$ cat config.mk
export PLATFORM = ihp-sg13g2
export DESIGN_NAME = cell_pos_reader
export DESIGN_NICKNAME = d
export VERILOG_FILES = /design/src/rtl/cell_pos_reader_pkg.sv /design/src/rtl/pos_sync_fifo.sv /design/src/rtl/cell_pos_reader.sv
export SDC_FILE = /design/constraint.sdc
export NUM_CORES = 1
export LEC_CHECK = 0
export BUFFER_PORTS_ARGS = -buffer_cell sg13g2_buf_2
export CAP_MARGIN = 30
export CELL_PAD_IN_SITES_DETAIL_PLACEMENT = 0
export CELL_PAD_IN_SITES_GLOBAL_PLACEMENT = 1
export CORE_MARGIN = 20
export CORE_UTILIZATION = 45
export CTS_CLUSTER_SIZE = 4
export DETAILED_ROUTE_END_ITERATION = 12
export GPL_TIMING_DRIVEN = 0
export PLACE_DENSITY = 0.91
export SLEW_MARGIN = 10
export SYNTH_ARGS = -nofsm -noshare
export SYNTH_HDL_FRONTEND = slang
export SYNTH_HIERARCHICAL = 1
export SYNTH_SLANG_ARGS = --single-unit
$ cat constraint.sdc
create_clock -name clk -period 1.8 [get_ports clk]
set_clock_uncertainty 0.05 [all_clocks]
set_input_delay 0.18 -clock clk [delete_from_list [all_inputs] [get_ports clk]]
set_output_delay 0.18 -clock clk [all_outputs]
set_load 0.01 [all_outputs]
$ cat src/rtl/cell_pos_reader_pkg.sv
// Shared widths, depths and FSM encoding for the cell position reader.
package cell_pos_reader_pkg;

    localparam int POS_DATA_WIDTH    = 96;
    localparam int CELL_ADDR_WIDTH   = 8;
    localparam int CELL_PARTICLE_NUM = 220;
    localparam int POS_FIFO_DEPTH    = 4;

    typedef enum logic [2:0] {
        ST_IDLE,
        ST_CNT_WAIT,
        ST_STREAM,
        ST_DRAIN,
        ST_DONE
    } state_t;

endpackage

$ cat src/rtl/pos_sync_fifo.sv
// Show-ahead synchronous FIFO with occupancy count; rdata is the head entry.
module pos_sync_fifo #(
    parameter int WIDTH = 105,
    parameter int DEPTH = 4,
    parameter int CNT_W = $clog2(DEPTH + 1)
) (
    input  logic             clk,
    input  logic             rst,
    input  logic             push,
    input  logic [WIDTH-1:0] wdata,
    input  logic             pop,
    output logic [WIDTH-1:0] rdata,
    output logic [CNT_W-1:0] count
);

    localparam int IDX_W = (DEPTH > 1) ? $clog2(DEPTH) : 1;
    localparam logic [IDX_W-1:0] LAST_IDX = IDX_W'(DEPTH - 1);

    logic [WIDTH-1:0] mem [DEPTH];
    logic [IDX_W-1:0] wr_idx;
    logic [IDX_W-1:0] rd_idx;
    logic             do_push;
    logic             do_pop;

    // A push into a full FIFO is accepted when the head leaves in the same cycle.
    assign do_pop  = pop && (count != '0);
    assign do_push = push && ((count != CNT_W'(DEPTH)) || do_pop);
    assign rdata   = mem[rd_idx];

    // NOTE: state registers use non-blocking assignments so every flop samples pre-edge values.
    always_ff @(posedge clk or posedge rst) begin
        if (rst) begin
            wr_idx <= '0;
            rd_idx <= '0;
            count  <= '0;
        end else begin
            if (do_push)
                wr_idx <= (wr_idx == LAST_IDX) ? '0 : wr_idx + 1'b1;
            if (do_pop)
                rd_idx <= (rd_idx == LAST_IDX) ? '0 : rd_idx + 1'b1;
            case ({do_push, do_pop})
                2'b10:   count <= count + 1'b1;
                2'b01:   count <= count - 1'b1;
                default: count <= count;
            endcase
        end
    end

    // NOTE: storage is left unreset; entries are only ever read after being written.
    always_ff @(posedge clk) begin
        if (do_push)
            mem[wr_idx] <= wdata;
    end

endmodule

$ cat src/rtl/cell_pos_reader.sv
// Reads the particle count at address 0, then streams particles 1..N from a
// 2-cycle-latency RAM to a valid/ready consumer through a credit-limited FIFO.
module cell_pos_reader
    import cell_pos_reader_pkg::*;
#(
    parameter int DATA_WIDTH   = POS_DATA_WIDTH,
    parameter int ADDR_WIDTH   = CELL_ADDR_WIDTH,
    parameter int PARTICLE_NUM = CELL_PARTICLE_NUM,
    parameter int FIFO_DEPTH   = POS_FIFO_DEPTH
) (
    input  logic                  clk,
    input  logic                  rst,
    input  logic                  start,
    output logic                  busy,
    output logic                  done,
    output logic                  err_count,
    output logic [ADDR_WIDTH-1:0] mem_address,
    output logic                  mem_rden,
    output logic                  mem_wren,
    output logic [DATA_WIDTH-1:0] mem_data,
    input  logic [DATA_WIDTH-1:0] mem_q,
    output logic                  out_valid,
    input  logic                  out_ready,
    output logic [DATA_WIDTH-1:0] out_data,
    output logic [ADDR_WIDTH-1:0] out_pid,
    output logic                  out_last
);

    localparam int FW    = DATA_WIDTH + ADDR_WIDTH + 1;
    localparam int CNT_W = $clog2(FIFO_DEPTH + 1);
    localparam int CRW   = CNT_W + 2;
    localparam logic [ADDR_WIDTH-1:0] N_MAX = ADDR_WIDTH'(PARTICLE_NUM - 1);

    state_t                state;
    logic [ADDR_WIDTH-1:0] n_reg;
    logic [ADDR_WIDTH-1:0] rd_ptr;
    logic [1:0]            wait_cnt;
    logic                  data_rd;
    logic                  s1_valid;
    logic                  s2_valid;
    logic [ADDR_WIDTH-1:0] s1_pid;
    logic [ADDR_WIDTH-1:0] s2_pid;
    logic [CNT_W-1:0]      fifo_count;
    logic [FW-1:0]         head;
    logic [FW-1:0]         push_word;
    logic [1:0]            inflight;
    logic                  pop;
    logic                  can_issue;
    logic [ADDR_WIDTH-1:0] n_raw;
    logic                  n_over;
    logic [ADDR_WIDTH-1:0] n_count;

    // Outstanding reads include the cycle mem_rden is high, plus the two tracking stages.
    assign inflight  = 2'(data_rd) + 2'(s1_valid) + 2'(s2_valid);
    assign pop       = out_valid & out_ready;
    assign can_issue = (CRW'(fifo_count) + CRW'(inflight) - CRW'(pop)) < CRW'(FIFO_DEPTH);
    assign push_word = {mem_q, s2_pid, (s2_pid == n_reg)};

    assign n_raw   = mem_q[ADDR_WIDTH-1:0];
    assign n_over  = n_raw > N_MAX;
    assign n_count = n_over ? N_MAX : n_raw;

    assign out_valid = (fifo_count != '0);
    assign {out_data, out_pid, out_last} = out_valid ? head : '0;
    assign mem_wren  = 1'b0;
    assign mem_data  = '0;

    pos_sync_fifo #(
        .WIDTH (FW),
        .DEPTH (FIFO_DEPTH),
        .CNT_W (CNT_W)
    ) u_fifo (
        .clk   (clk),
        .rst   (rst),
        .push  (s2_valid),
        .wdata (push_word),
        .pop   (pop),
        .rdata (head),
        .count (fifo_count)
    );

    always_ff @(posedge clk or posedge rst) begin
        if (rst) begin
            state       <= ST_IDLE;
            busy        <= 1'b0;
            done        <= 1'b0;
            err_count   <= 1'b0;
            mem_rden    <= 1'b0;
            mem_address <= '0;
            data_rd     <= 1'b0;
            n_reg       <= '0;
            rd_ptr      <= '0;
            wait_cnt    <= '0;
            s1_valid    <= 1'b0;
            s1_pid      <= '0;
            s2_valid    <= 1'b0;
            s2_pid      <= '0;
        end else begin
            done     <= 1'b0;
            mem_rden <= 1'b0;
            data_rd  <= 1'b0;
            s1_valid <= data_rd;
            s1_pid   <= mem_address;
            s2_valid <= s1_valid;
            s2_pid   <= s1_pid;

            case (state)
                ST_IDLE: begin
                    if (start) begin
                        busy        <= 1'b1;
                        err_count   <= 1'b0;
                        mem_rden    <= 1'b1;
                        mem_address <= '0;
                        wait_cnt    <= '0;
                        state       <= ST_CNT_WAIT;
                    end
                end
                ST_CNT_WAIT: begin
                    if (wait_cnt != 2'd2) begin
                        wait_cnt <= wait_cnt + 1'b1;
                    end else begin
                        n_reg     <= n_count;
                        err_count <= n_over;
                        if (n_count == '0) begin
                            state <= ST_DONE;
                        end else begin
                            // Particle 1 is issued on the same edge the count arrives.
                            mem_rden    <= 1'b1;
                            data_rd     <= 1'b1;
                            mem_address <= ADDR_WIDTH'(1);
                            rd_ptr      <= ADDR_WIDTH'(2);
                            state       <= (n_count == ADDR_WIDTH'(1)) ? ST_DRAIN : ST_STREAM;
                        end
                    end
                end
                ST_STREAM: begin
                    if (can_issue) begin
                        mem_rden    <= 1'b1;
                        data_rd     <= 1'b1;
                        mem_address <= rd_ptr;
                        rd_ptr      <= rd_ptr + 1'b1;
                        if (rd_ptr == n_reg)
                            state <= ST_DRAIN;
                    end
                end
                ST_DRAIN: begin
                    if (inflight == 2'd0 && fifo_count == CNT_W'(pop))
                        state <= ST_DONE;
                end
                ST_DONE: begin
                    done  <= 1'b1;
                    busy  <= 1'b0;
                    state <= ST_IDLE;
                end
                default: state <= ST_IDLE;
            endcase
        end
    end

endmodule

# Word-level counts from Yosys, hierarchy flattened
# Memory sizes are Yosys's and may differ from the RTL's.
# Cells that the tools add are included.
[word_totals] mem_bits_rw=420 output_inout_bits=215 reg_bits=59 mem_count=1 wordCells=112 inputBits=100
[mem_list] name="u_fifo.mem" words=4 width=105 read_ports=1 rd_ports_with_merged_regs=0 wr=1 line="pos_sync_fifo.sv:19" source="logic [WIDTH-1:0] mem [DEPTH];"
[op_classes] muxes=39 reduce_logical=20 bitwise_logic=2 n_lt_le_gt_ge=2 eq_ne=21 n_addsub=10
[ops] operator="105-bit 2-to-1 mux" count=1
[ops] operator="8-bit 2-to-1 mux" count=8
[ops] operator="8-bit one-hot mux with 3 select lines" count=1
[ops] operator="3-bit 2-to-1 mux" count=6
[ops] operator="8-bit equality test" count=2
[ops] operator="2-bit inequality test, second input constant" count=8
[ops] operator="8-bit one-hot mux with 2 select lines" count=1
[ops] operator="3-bit one-hot mux with 4 select lines" count=1
[ops] operator="1-bit 2-to-1 mux" count=11
[ops] operator="5-bit AND reduction" count=2
[ops] operator="8-bit by 1-bit adder with 8-bit output, second input constant" count=1
[ops] operator="8-bit by 1-bit equality test with 1-bit output, second input constant" count=1
[ops] operator="8-bit greater-than comparator, second input constant" count=1
[ops] operator="8-bit zero test" count=1
[ops] operator="2-bit 2-to-1 mux" count=4
[ops] operator="2-bit nonzero test" count=4
[ops] operator="2-bit by 1-bit adder with 2-bit output, second input constant" count=3
[ops] operator="2-bit equality test, second input constant" count=3
[ops] operator="3-bit by 2-bit equality test with 1-bit output, second input constant" count=2
[ops] operator="1-bit one-hot mux with 2 select lines" count=3
[ops] operator="3-bit one-hot mux with 2 select lines" count=1
[ops] operator="3-bit AND reduction" count=2
[ops] operator="3-bit nonzero test" count=2
[ops] operator="5-bit by 3-bit less-than comparator with 1-bit output, second input constant" count=1
[ops] operator="21 further kinds" count=24

# Logic depth before layout (Yosys ltp)
# Gate-level depths: netlist of run 1.
[logic_depth] word_depth=7 depth_mapped=13 ltp_nobuf=6

# By module
# The synthesis of run 1 kept the hierarchy.
[by_module_without_submodules] mod="pos_sync_fifo" cells_per_inst=1069 seq_area_each_um2=20918.2 n_inst=1 area_each_um2=34261.3
[by_module_without_submodules] mod="cell_pos_reader" cells_per_inst=464 seq_area_each_um2=2547.4 n_inst=1 area_each_um2=6304.8

# Least setup slack after synthesis of run 1
# No wires, ideal clock.
[synth_timing] kind="reg2reg" from="register u_fifo.count[1]" to="memory u_fifo.mem[0][69]" t_arrival_ps=1685 required_ps=1628 path_slack_ps=-57 path_buffers=8 path_stages_with_launch=14 synth_period_minus_slack_ps=1857 setup_time_ps=122 cell_sequence="dfrbpq_1 -> buf_4 -> nor3_1 -> buf_1 -> buf_1 -> buf_1 -> nor2b_1 -> buf_2 -> nor4_2 -> or4_1 -> buf_8 -> buf_16 -> buf_8 -> mux2_1"
[synth_via] elab_chain_len=7 elab_cells_between_ends=8 classes_between="1 x eq/ne; 2 x mux; 1 x bitwise; 4 x reduce/logical"
[synth_rtl] item="from (decl)" line="pos_sync_fifo.sv:13" source="output logic [CNT_W-1:0] count"
[synth_rtl] item="from (signal assigned)" line="pos_sync_fifo.sv:42" source="2'b10: count <= count + 1'b1;"
[synth_rtl] item="from (signal assigned)" line="pos_sync_fifo.sv:43" source="2'b01: count <= count - 1'b1;"
[synth_rtl] item="from (signal assigned)" line="pos_sync_fifo.sv:44" source="default: count <= count;"
[synth_rtl] item="3-bit nonzero test" line="cell_pos_reader.sv:63" source="assign out_valid = (fifo_count != '0);"
[synth_rtl] item="1-bit AND" line="cell_pos_reader.sv:55" source="assign pop = out_valid & out_ready;"
[synth_rtl] item="net pop" line="cell_pos_reader.sv:47" source="logic pop;"
[synth_rtl] item="1-bit logical AND" line="pos_sync_fifo.sv:26" source="assign do_pop = pop && (count != '0);"
[synth_rtl] item="1-bit logical OR" line="pos_sync_fifo.sv:27" source="assign do_push = push && ((count != CNT_W'(DEPTH)) || do_pop);"
[synth_rtl] item="1-bit logical AND" line="pos_sync_fifo.sv:27"
[synth_rtl] item="1-bit 2-to-1 mux" line="pos_sync_fifo.sv:51" source="if (do_push)"
[synth_rtl] item="1-bit 2-to-1 mux (implied by the code)" line="pos_sync_fifo.sv:52" source="mem[wr_idx] <= wdata;"
[synth_rtl] item="to (decl)" line="pos_sync_fifo.sv:19"
# The timed path passes the listed nets, and every way through them passes these cells.

# Worst setup path after layout of run 1
[layout_timing] from="register u_fifo.count[0]" to="memory u_fifo.mem[2][26]"
[layout_via] elab_chain_len=7 elab_cells_between_ends=8 classes_between="1 x eq/ne; 2 x mux; 1 x bitwise; 4 x reduce/logical"
[layout_rtl] item="3-bit nonzero test" line="pos_sync_fifo.sv:26, cell_pos_reader.sv:63"
[layout_rtl] item="1-bit AND" line="cell_pos_reader.sv:55"
[layout_rtl] item="1-bit logical AND" line="pos_sync_fifo.sv:26"
[layout_rtl] item="1-bit logical OR (*)" line="pos_sync_fifo.sv:27"
[layout_rtl] item="1-bit logical AND (*)" line="pos_sync_fifo.sv:27"
[layout_rtl] item="1-bit 2-to-1 mux (*)" line="pos_sync_fifo.sv:51"
[layout_rtl] item="1-bit 2-to-1 mux (implied by the code) (*)" line="pos_sync_fifo.sv:52"
# Mark *: on every way between the ends. The rest lies on a longest branch, timed or not.

==> results of run 1 <==
## cell usage in the layout (no fill, tap or decap), types with 5 or more instances in the layout
| cell | n |
|---|---|
| buf_2 | 249 |
| a21o_1 | 11 |
| mux4_1 | 105 |
| a22oi_1 | 6 |
| o21ai_1 | 27 |
| a21oi_1 | 17 |
| buf_4 | 30 |
| nand3_1 | 6 |
| tiehi | 420 |
| nor2_1 | 18 |
| tielo | 97 |
| dfrbpq_2 | 5 |
| buf_8 | 51 |
| dfrbpq_1 | 474 |
| dlygate4sd3_1 | 97 |
| nand2_1 | 17 |
| nor2b_2 | 19 |
| buf_16 | 249 |
| nor2b_1 | 91 |
| xnor2_1 | 11 |
| nand2b_1 | 11 |
| nor3_1 | 11 |
| inv_1 | 22 |
| mux2_1 | 430 |
| nand4_1 | 5 |
| and2_1 | 10 |
| xor2_1 | 12 |
| buf_1 | 152 |
## metrics by stage
stage	area (µm²)	util, %	setup WS, ns
after global routing	60100	67.9	-0.0800
after CTS	59800	67.6	-0.123
after detailed placement	47000	53.1	-2.08
after global placement	46300	52.3	-0.655
final	60100	67.9	-0.00431
after floorplan	44300	-	0.00510
## power breakdown
group	internal [mW]	switching, mW
registers	21.2	1.93
logic	11.3	6.74
clock network	14.2	4.87
total	46.7	13.5
## layout make-up
type	instances	area (µm²)	share of cell area, %
buffer	182	2710	4.52
multi-input combinational	837	14900	24.7
tie	517	3750	6.24
clock buffer	177	8030	13.4
timing repair buffer	469	7140	11.9
sequential	479	23500	39.1
inverter	22	122	0.202
clock inverter	1	5.44	0.00906
## repair_timing
item	CTS	global route
hold endpoints to repair	386	1
pin swaps	4	4
gates resized for setup	331	56
setup buffers	48	16
setup endpoints to repair	531	450
hold buffers	96	1
gates cloned	0	0
## kinds of logic after synthesis
| group | count (synthesis) | synth area share (%) |
|---|---|---|
| xor gates and xnor gates | 23 | 0.823 |
| buffers and inverters | 215 | 5.75 |
| muxes | 535 | 29.1 |
| other | 2 | 0.0358 |
| and+or+nand+nor | 214 | 4.82 |
| DFF | 479 | 57.8 |
| AOI/OAI and AO/OA | 65 | 1.63 |
## worst min path at each step
stage                           end  cells past startpoint       from
after floorplan           s2_pid[0]                      0  s1_pid[0]
after global placement    s2_pid[0]                      0  s1_pid[0]
after detailed placement  s2_pid[7]                      0  s1_pid[7]
after CTS                  state[0]                      4   mem_q[0]
after global routing       state[2]                      2        rst
final                      state[2]                      2        rst
## cells in the mapped netlist, drive strengths merged
cell    instances  area [µm²]
a21o           11         140
a21oi          17         154
a221oi          4        58.1
a22oi           6        65.1
and2           10        90.7
and3            2        25.4
and4            1        14.5
buf           193        2210
dfrbpq        479       23500
inv            22         122
mux2          430        7800
mux4          105        4000
nand2          17         123
nand2b         11        99.8
nand3           6        54.4
nand3b          4        50.8
nand4           5        54.4
nor2           21         160
nor2b         110         998
nor3           14         127
nor4            5        65.3
o21ai          27         245
or2             4        36.3
or3             1        12.7
or4             3        43.5
tiehi           1        7.26
tielo           1        7.26
xnor2          11         160
xor2           12         174
## layer usage
layer | track usage [%] | part of all wire (%)
Metal3 | 15.2 | 41
Metal2 | 26.7 | 58
Metal4 | 0.127 | 1.4
Metal5 | 0 | 0.019
==> reports/results.ini, run 1 <==
[clock_network]
cts_buffers=169
clockBufferDepth=4
cts_root_buffer=buf_16
clk_pin_slew_ns=0.02
clock_latency_ns=0.39
cts.sinks=479
cts_tree=built
cts_max_level=5

[worst_setup_path]
start_kind=flop
rrSetupSlack_ns=-0.004
r2r_end=u_fifo/mem[2][26]
r2r_cells=12
required_ns=2.02
critPathMostFrequentCell=buf_1
crit_buf_inv=9
cp.arrival_ns=2.02
endpoint=u_fifo/mem[2][26]
worst_setup_path_end_kind=flop
crit_path_max_incr_delay_ns=0.22
path_depth=12
worstReg2RegStart=u_fifo/count[0]
timing.critical_path.from=u_fifo/count[0]
worstSetupPathType=reg2reg
path_cells=buf_1, buf_8, buf_1, nor4_2, buf_2, nor4_2, buf_1, buf_1, buf_8, buf_4, buf_8, mux2_1
crit_fanout=8
crit_family=buffers and inverters
slowest_stage=nor4_2

[timing]
min_period_over_period_pct=100
final-hold-violation-count=0
max_freq_mhz=554
whs_ns=0.0700
layout_setup_ws_ns=-0.00431
setup_viol=7
rsz0062_at_grt=yes
maxSlewViolCount=0
tightestPinTransition_ns=0.276
min_period_ns=1.80
finalSetupTns_ns=-0.0151
slew_headroom_pct=89.0
fanout_violations=1

[final_layout]
final_nets=2777
diodes=0
drive_gt1_share_pct=22.8
fill_cells=3449
syn2layout_area_growth_pct=48.1
largest_reg_flops=420
largest_register=u_fifo/mem
final_cell_count_no_fill=2684

[synthesis]
yosysWarnings=4
syn_area_um2=40600
seq_area_frac_synth_pct=57.8
avgSynthCellArea_um2=26.5
netlist_instances=1533
synth_seq_cells=479
synth.distinct_cells=36

[power]
power_mw=60.3
leakage_nw=2490
peakVddDrop_v=0.0253
powerDensity_nw_per_um2=1000

[run_status]
violations=max-fanout violations, negative setup slack
outcome=finished, violations left

[floorplan]
start_util_pct=45.9
dieArea_um2=116000
taps=0
core-area_um2=88500
die_x_um=340
ios=315
row_count=78
die_y_um=340

[detailed_routing]
drcViolationCount=0
wl_metal4_um=1270
drtIter0Drc=764
ant_nets=0
wire_per_inst_um=34.5
drt_wl_total_um=92700
via_per_inst=5.60
metal3RoutedLength_um=37600
dr.pass1.iters=4
vias=15017
wl_metal2_um=53800

[placement]
numPortBuffers=217
placed_cells=2362
globalplace.congestion=0.527
hpwl_um=62700

[grt]
grt_max_degree=17
overflow=0
grt.total_usage_pct=10.2
grt_pass1_vias=16541
grt_pass1_wl_um=136000
antenna_found_initial=1

[flow_run]
drv_cap=0

[min_path]
worst_hold_path_type=in2async

Power figures use the tool's default switching activity.
==> run 2: changes to the inputs <==
CORE_UTILIZATION = 50   (was 45)
PLACE_DENSITY = 0.95   (was 0.91)
clock period = 2.3 ns   (was 1.8 ns; I/O delays follow)
==> run 2 against run 1 <==
  * The flow finishes with violations (max-fanout violations)
  * Global-route usage grew 0.79 points
  * Core utilization grew 3.6 points
  * Combinational power shrank 32%
  * Sequential share of layout area grew 2.1 points
  * Count of clock-buffer cells in the layout is the same
  * Highest routed layer unchanged
==> reports/results.ini, run 2 (same netlist as run 1, synthesis figures left out) <==
[run_status]
outcome=finished, violations left
violations=max-fanout violations

[placement]
placed_cells=2364  ; +0.085%
pre_cts_ws_ns=-1.77  ; +0.305 ns
hpwl_um=62000  ; -1.1%
dpl_cell_area_um2=47000  ; about the same
numPortBuffers=217  ; unchanged
globalplace.congestion=0.548  ; +4.0%

[power]
powerDensity_nw_per_um2=796  ; -21%
power_mw=45.3  ; -25%
leakage_nw=2040  ; -18%
peakVddDrop_v=0.0438  ; +73%

[final_layout]
final_cell_count_no_fill=2638  ; -1.7%
syn2layout_area_growth_pct=40.5
drive_gt1_share_pct=19.9  ; -2.9 points
largest_reg_flops=420  ; unchanged
largest_register=u_fifo/mem
diodes=0  ; unchanged
mostFrequentLayoutCell=dfrbpq_1
final_cell_area_um2=57000  ; -5.2%
mostFrequentLayoutCells=476 x dfrbpq_1, 430 x mux2_1, 420 x tiehi
final_nets=2731  ; -1.7%
fill_cells=2948  ; -15%

[timing]
min_period_ns=2.15
maxSlewViolCount=0  ; unchanged
tightestPinTransition_ns=0.469  ; +0.193 ns
slew_headroom_pct=81.3  ; -7.7 points
rsz0062_at_grt=no
layout_setup_ws_ns=0.153  ; +0.157 ns
min_period_over_period_pct=93.4
fanout_violations=1  ; unchanged
setup_viol=0  ; -7
finalSetupTns_ns=0  ; +0.0151 ns
max_freq_mhz=466
final-hold-violation-count=0  ; unchanged

[worst_setup_path]
worst_setup_path_end_kind=output pin
worstReg2RegStart=u_fifo/count[1]
cp.arrival_ns=1.87  ; -0.15 ns
endpoint=out_data[40]
r2r_cells=16  ; +4
timing.critical_path.from=u_fifo/rd_idx[0]
crit_fanout=8  ; unchanged
worstSetupPathType=reg2out
r2r_end=u_fifo/mem[2][38]
required_ns=2.02  ; about the same
start_kind=flop
rrSetupSlack_ns=0.16  ; +0.16 ns

[grt]
antenna_found_initial=0  ; -1
grt_max_degree=17  ; unchanged
grt_pass1_vias=16323  ; -1.3%
overflow=0  ; unchanged
grt_pass1_wl_um=134000  ; -1.3%
grt.total_usage_pct=11.0  ; +0.79 points

[clock_network]
clockBufferDepth=4  ; unchanged
cts_root_buffer=buf_16
clock_latency_ns=0.38  ; about the same
cts_buffers=169  ; unchanged
cts_tree=built
cts.sinks=479  ; unchanged
cts_max_level=5  ; unchanged
clk_pin_slew_ns=0.02  ; about the same

[floorplan]
row_count=74  ; -5.1%
taps=0  ; unchanged
die_x_um=325  ; -4.5%
start_util_pct=51.0  ; +5.1 points
core-area_um2=79600  ; -10%
die_y_um=325  ; -4.5%
dieArea_um2=106000  ; -8.9%
ios=315  ; unchanged

[detailed_routing]
vias=14983  ; -0.23%
dr.pass1.iters=4  ; unchanged
ant_nets=0  ; unchanged
via_per_inst=5.68  ; +1.5%
drt_wl_total_um=90600  ; -2.2%
wire_per_inst_um=34.3  ; -0.54%
drcViolationCount=0  ; unchanged
drtIter0Drc=643  ; -16%

[min_path]
worst_hold_path_type=in2reg

[flow_run]
drv_cap=0  ; unchanged

run 2: layout make-up:
cell class / count / area (µm²) / area share, %
flip-flops and latches: 479 / 23500 / 41.2
multi-input cells: 837 / 14800 / 25.9
clock buffers: 177 / 8030 / 14.1
repair buffers: 414 / 4610 / 8.09
tie cells: 517 / 3750 / 6.58
plain buffers: 191 / 2230 / 3.91
inverters: 22 / 122 / 0.213
clock inverters: 1 / 5.44 / 0.00955
run 2: critical path: stages (launching register included):
cell	delay, ns
dfrbpq_1	0.16
buf_2	0.16
buf_1	0.18
buf_1	0.40
mux4_1	0.26
nor2b_1	0.18
buf_2	0.14
run 2: how the worst min path moves through the flow:
| stage | start | end | slack [ns] | depth (start not counted) |
|---|---|---|---|---|
| global route | mem_q[48] | u_fifo/mem[1][57] | 0.001 | 2 |
| CTS | mem_q[41] | u_fifo/mem[0][50] | 0.001 | 2 |
| detailed placement | s1_pid[6] | s2_pid[6] | 0.13 | 0 |
| global placement | s1_pid[0] | s2_pid[0] | 0.13 | 0 |
| floorplan | s1_pid[0] | s2_pid[0] | 0.13 | 0 |
| finish | mem_q[48] | u_fifo/mem[0][57] | 0.04 | 2 |
run 2: what timing repair did:
| item | 4_1_cts | 5_1_grt |
|---|---|---|
| setup buffers | 5 | 3 |
| pin swaps | 2 | 1 |
| endpoints found under the setup margin | 492 | 315 |
| resized for setup | 94 | 11 |
| hold buffers | 89 | 1 |
| hold endpoints to repair | 306 | 2 |
run 2: per-layer routing:
layer	wire (µm)	track usage (%)	up-vias
Metal5	12	0	-
Metal2	52300	29.1	7087
Metal3	36600	16.1	253
Metal1	-	-	7640
Metal4	1680	0.185	3
run 2: power by group:
group          internal (mW)  total [mW]  switching [mW]
Sequential              16.6        18.1            1.52
Combinational           7.38        12.3            4.90
Clock                   11.2        15.0            3.80
Total                   35.1        45.3            10.2
run 2: stage by stage:
stage                     hold WS [ns]  utilization, %
final                           0.0363            71.6
after global placement           0.134            58.1
after floorplan                  0.134               -
after global routing           0.00103            71.6
after detailed placement         0.134            59.0
after CTS                      0.00147            71.5
==> run 3: changes to the inputs <==
ABC_AREA = 1   (was not set)
CORE_UTILIZATION = 49   (was 50)
==> run 3 against run 2 <==
  * The flow still finishes with violations (max-fanout violations)
  * Final area increased by 2.4%
  * Area after synthesis increased by 1.7%
  * Critical path type unchanged
  * Critical endpoint is now out_data[69]
  * Final cell count rose by 43%
  * Largest cell class unchanged
  * Sequential share of layout area fell by 0.95 points
  * Die area up 3.3%
  * Combinational power barely moved
==> reports/results.ini, run 3 <==
[run_status]
outcome=finished, violations left
violations=max-fanout violations

[timing]
tightestPinTransition_ns=0.314  ; -0.154 ns
setup_viol=0  ; unchanged
maxSlewViolCount=0  ; unchanged
slew_headroom_pct=87.5  ; +6.2 points
final-hold-violation-count=0  ; unchanged
min_period_over_period_pct=95.3  ; +1.9 points
fanout_violations=1  ; unchanged
rsz0062_at_grt=no
max_freq_mhz=456  ; -2.0%
min_period_ns=2.19  ; +0.0445 ns

[clock_network]
clk_pin_slew_ns=0.02  ; about the same
clock_latency_ns=0.39  ; about the same
cts_max_level=5  ; unchanged
cts_root_buffer=buf_16
cts.sinks=479  ; unchanged
cts_buffers=169  ; unchanged
clockBufferDepth=4  ; unchanged
cts_tree=built

[synthesis]
synth.mux.area_fraction_pct=0.0879  ; -29 points
ys_top_cells_by_area=dfrbpq_1 57%, nand2_1 10%, o21ai_1 7.2%
syn_area_um2=41300  ; +1.7%
yosys-top-cells-count=573 x nand2_1, 479 x dfrbpq_1, 326 x o21ai_1
synth.distinct_cells=30  ; -17%
synth_top_area_share_pct=56.9  ; -0.99 points
seq_area_frac_synth_pct=56.9  ; -0.99 points
netlist_instances=2598  ; +69%
synth_comb_area_leader=compound AO/OA/AOI/OAI gates
avgSynthCellArea_um2=15.9  ; -40%
synth_top_area_cell=dfrbpq_1
ys.flop_type=dfrbpq_1
yosys.area_share.simple_pct=16.8  ; +12 points
synth_compound_area_share_pct=17.2  ; +16 points
synth_seq_cells=479  ; unchanged
yosysWarnings=4  ; unchanged
synth.most_common_cell=nand2_1
synth_xor_area_share_pct=0.950  ; +0.13 points

[grt]
antenna_found_initial=0  ; unchanged
grt_pass1_vias=22084  ; +35%
grt.total_usage_pct=13.2  ; +2.2 points
grt_pass1_wl_um=166000  ; +24%
overflow=0  ; unchanged
grt_max_degree=17  ; unchanged

[worst_setup_path]
worstSetupPathType=reg2out
path_cells=buf_2, inv_2, buf_2, buf_4, buf_1, buf_2, a21oi_1, a22oi_1, nor2b_1, buf_2
crit_path_max_incr_delay_ns=0.17  ; -0.23 ns
timing.critical_path.from=u_fifo/rd_idx[1]
worstReg2RegStart=u_fifo/count[1]
cp.arrival_ns=1.91  ; +0.04 ns
worst_setup_path_end_kind=output pin
crit_fanout=8  ; unchanged
required_ns=2.02  ; about the same
critPathMostFrequentCell=buf_2
start_kind=flop
slowest_stage=dfrbpq_1
r2r_cells=16  ; unchanged

[floorplan]
die_y_um=330  ; +1.7%
dieArea_um2=109000  ; +3.3%
start_util_pct=49.6  ; -1.4 points
row_count=76  ; +2.7%
die_x_um=330  ; +1.7%
ios=315  ; unchanged
core-area_um2=83300  ; +4.6%
taps=0  ; unchanged

[final_layout]
syn2layout_area_growth_pct=41.3
mostFrequentLayoutCells=573 x nand2_1, 477 x dfrbpq_1, 420 x tiehi
largest_register=u_fifo/mem
largest_reg_flops=420  ; unchanged
diodes=0  ; unchanged
drive_gt1_share_pct=17.3  ; -2.6 points
final_cell_area_um2=58300  ; +2.4%
final_nets=3878  ; +42%
final_cell_count_no_fill=3785  ; +43%
mostFrequentLayoutCell=nand2_1

[placement]
hpwl_um=80500  ; +30%
placed_cells=3518  ; +49%
numPortBuffers=217  ; unchanged
dpl_cell_area_um2=48300  ; +2.9%
globalplace.congestion=0.542  ; -1.1%

[min_path]
worst_hold_path_type=in2reg
min-delay-start=mem_q[87]
hold_depth=3  ; +1

[power]
leakage_nw=2090  ; +2.6%
powerDensity_nw_per_um2=762  ; -4.2%
peakVddDrop_v=0.0120  ; -73%
power_mw=44.4  ; -2.0%

[detailed_routing]
drt_wl_total_um=112000  ; +24%
vias=21997  ; +47%
drcViolationCount=0  ; unchanged
via_per_inst=5.81  ; +2.3%
dr.pass1.iters=5  ; +1
drtIter0Drc=1635  ; +150%
ant_nets=0  ; unchanged
wire_per_inst_um=29.7  ; -14%

[flow_run]
drv_cap=0  ; unchanged

==> run 3: worst paths after layout <==
| kind | endpoint | slack, ns |
|---|---|---|
| hold / removal | u_fifo/mem[3][96] | 0.04 |
| max in group asynchronous | n_reg[2] | 1.45 |
| setup / recovery | out_data[69] | 0.11 |
| hold reg to reg | s2_pid[7] | 0.14 |
| min in group asynchronous | state[1] | 0.21 |
| setup reg to reg | u_fifo/mem[3][76] | 0.15 |
==> run 3: critical path: cells and delay by family (launching register included) <==
| kind | cells | cell delay [ns] |
|---|---|---|
| AOI/OAI and AO/OA | 2 | 0.20 |
| buffers and inverters | 7 | 1.03 |
| DFF | 1 | 0.17 |
| and+or+nand+nor | 1 | 0.15 |
==> run 3: kinds of logic after synthesis <==
| group | count (synthesis) |
|---|---|
| AO/OA/AOI/OAI | 761 |
| flip-flops | 479 |
| AND/OR/NAND/NOR | 898 |
| other | 2 |
| buffers and inverters | 429 |
| XOR/XNOR | 27 |
| multiplexers | 2 |
==> run 3: what timing repair did <==
action                                  CTS  global route
endpoints found under the hold margin   186            74
hold buffers                             60            22
setup buffers                             5             2
pin swaps                                 2             3
endpoints found under the setup margin  519           353
resized for setup                       134            36
==> run 3: layout make-up <==
type | instances | area, µm²
fill | 3651 | 25000
sequential | 479 | 23500
multi-input combinational | 1688 | 14500
clock buffer | 177 | 8030
timing repair buffer | 494 | 5220
tie | 517 | 3750
buffer | 277 | 2490
inverter | 152 | 846
clock inverter | 1 | 5.44
==> run 3: power by group <==
group          switching [mW]  internal (mW)
Combinational            7.38           4.76
Sequential               1.27           16.1
Clock                    3.79           11.2
==> run 3: metrics by stage <==
stage               setup WS, ns  setup TNS [ns]  util, %  hold WS (ns)
floorplan                  0.635               0        -         0.134
global placement          -0.398         -133.73     56.4         0.134
detailed placement         -1.15         -399.42     58.0         0.134
CTS                       0.0132               0     69.4     0.0000194
global route            0.000550               0     70.0       0.00135
finish                     0.108               0     70.0        0.0440
==> run 3: routing by layer <==
metal / part of all wire [%] / routed length (µm) / global-route usage, %
Metal5: 0.19 / 218 / 0
Metal4: 7.5 / 8390 / 0.822
Metal3: 41 / 46100 / 19.8
Metal2: 51 / 57600 / 33.6
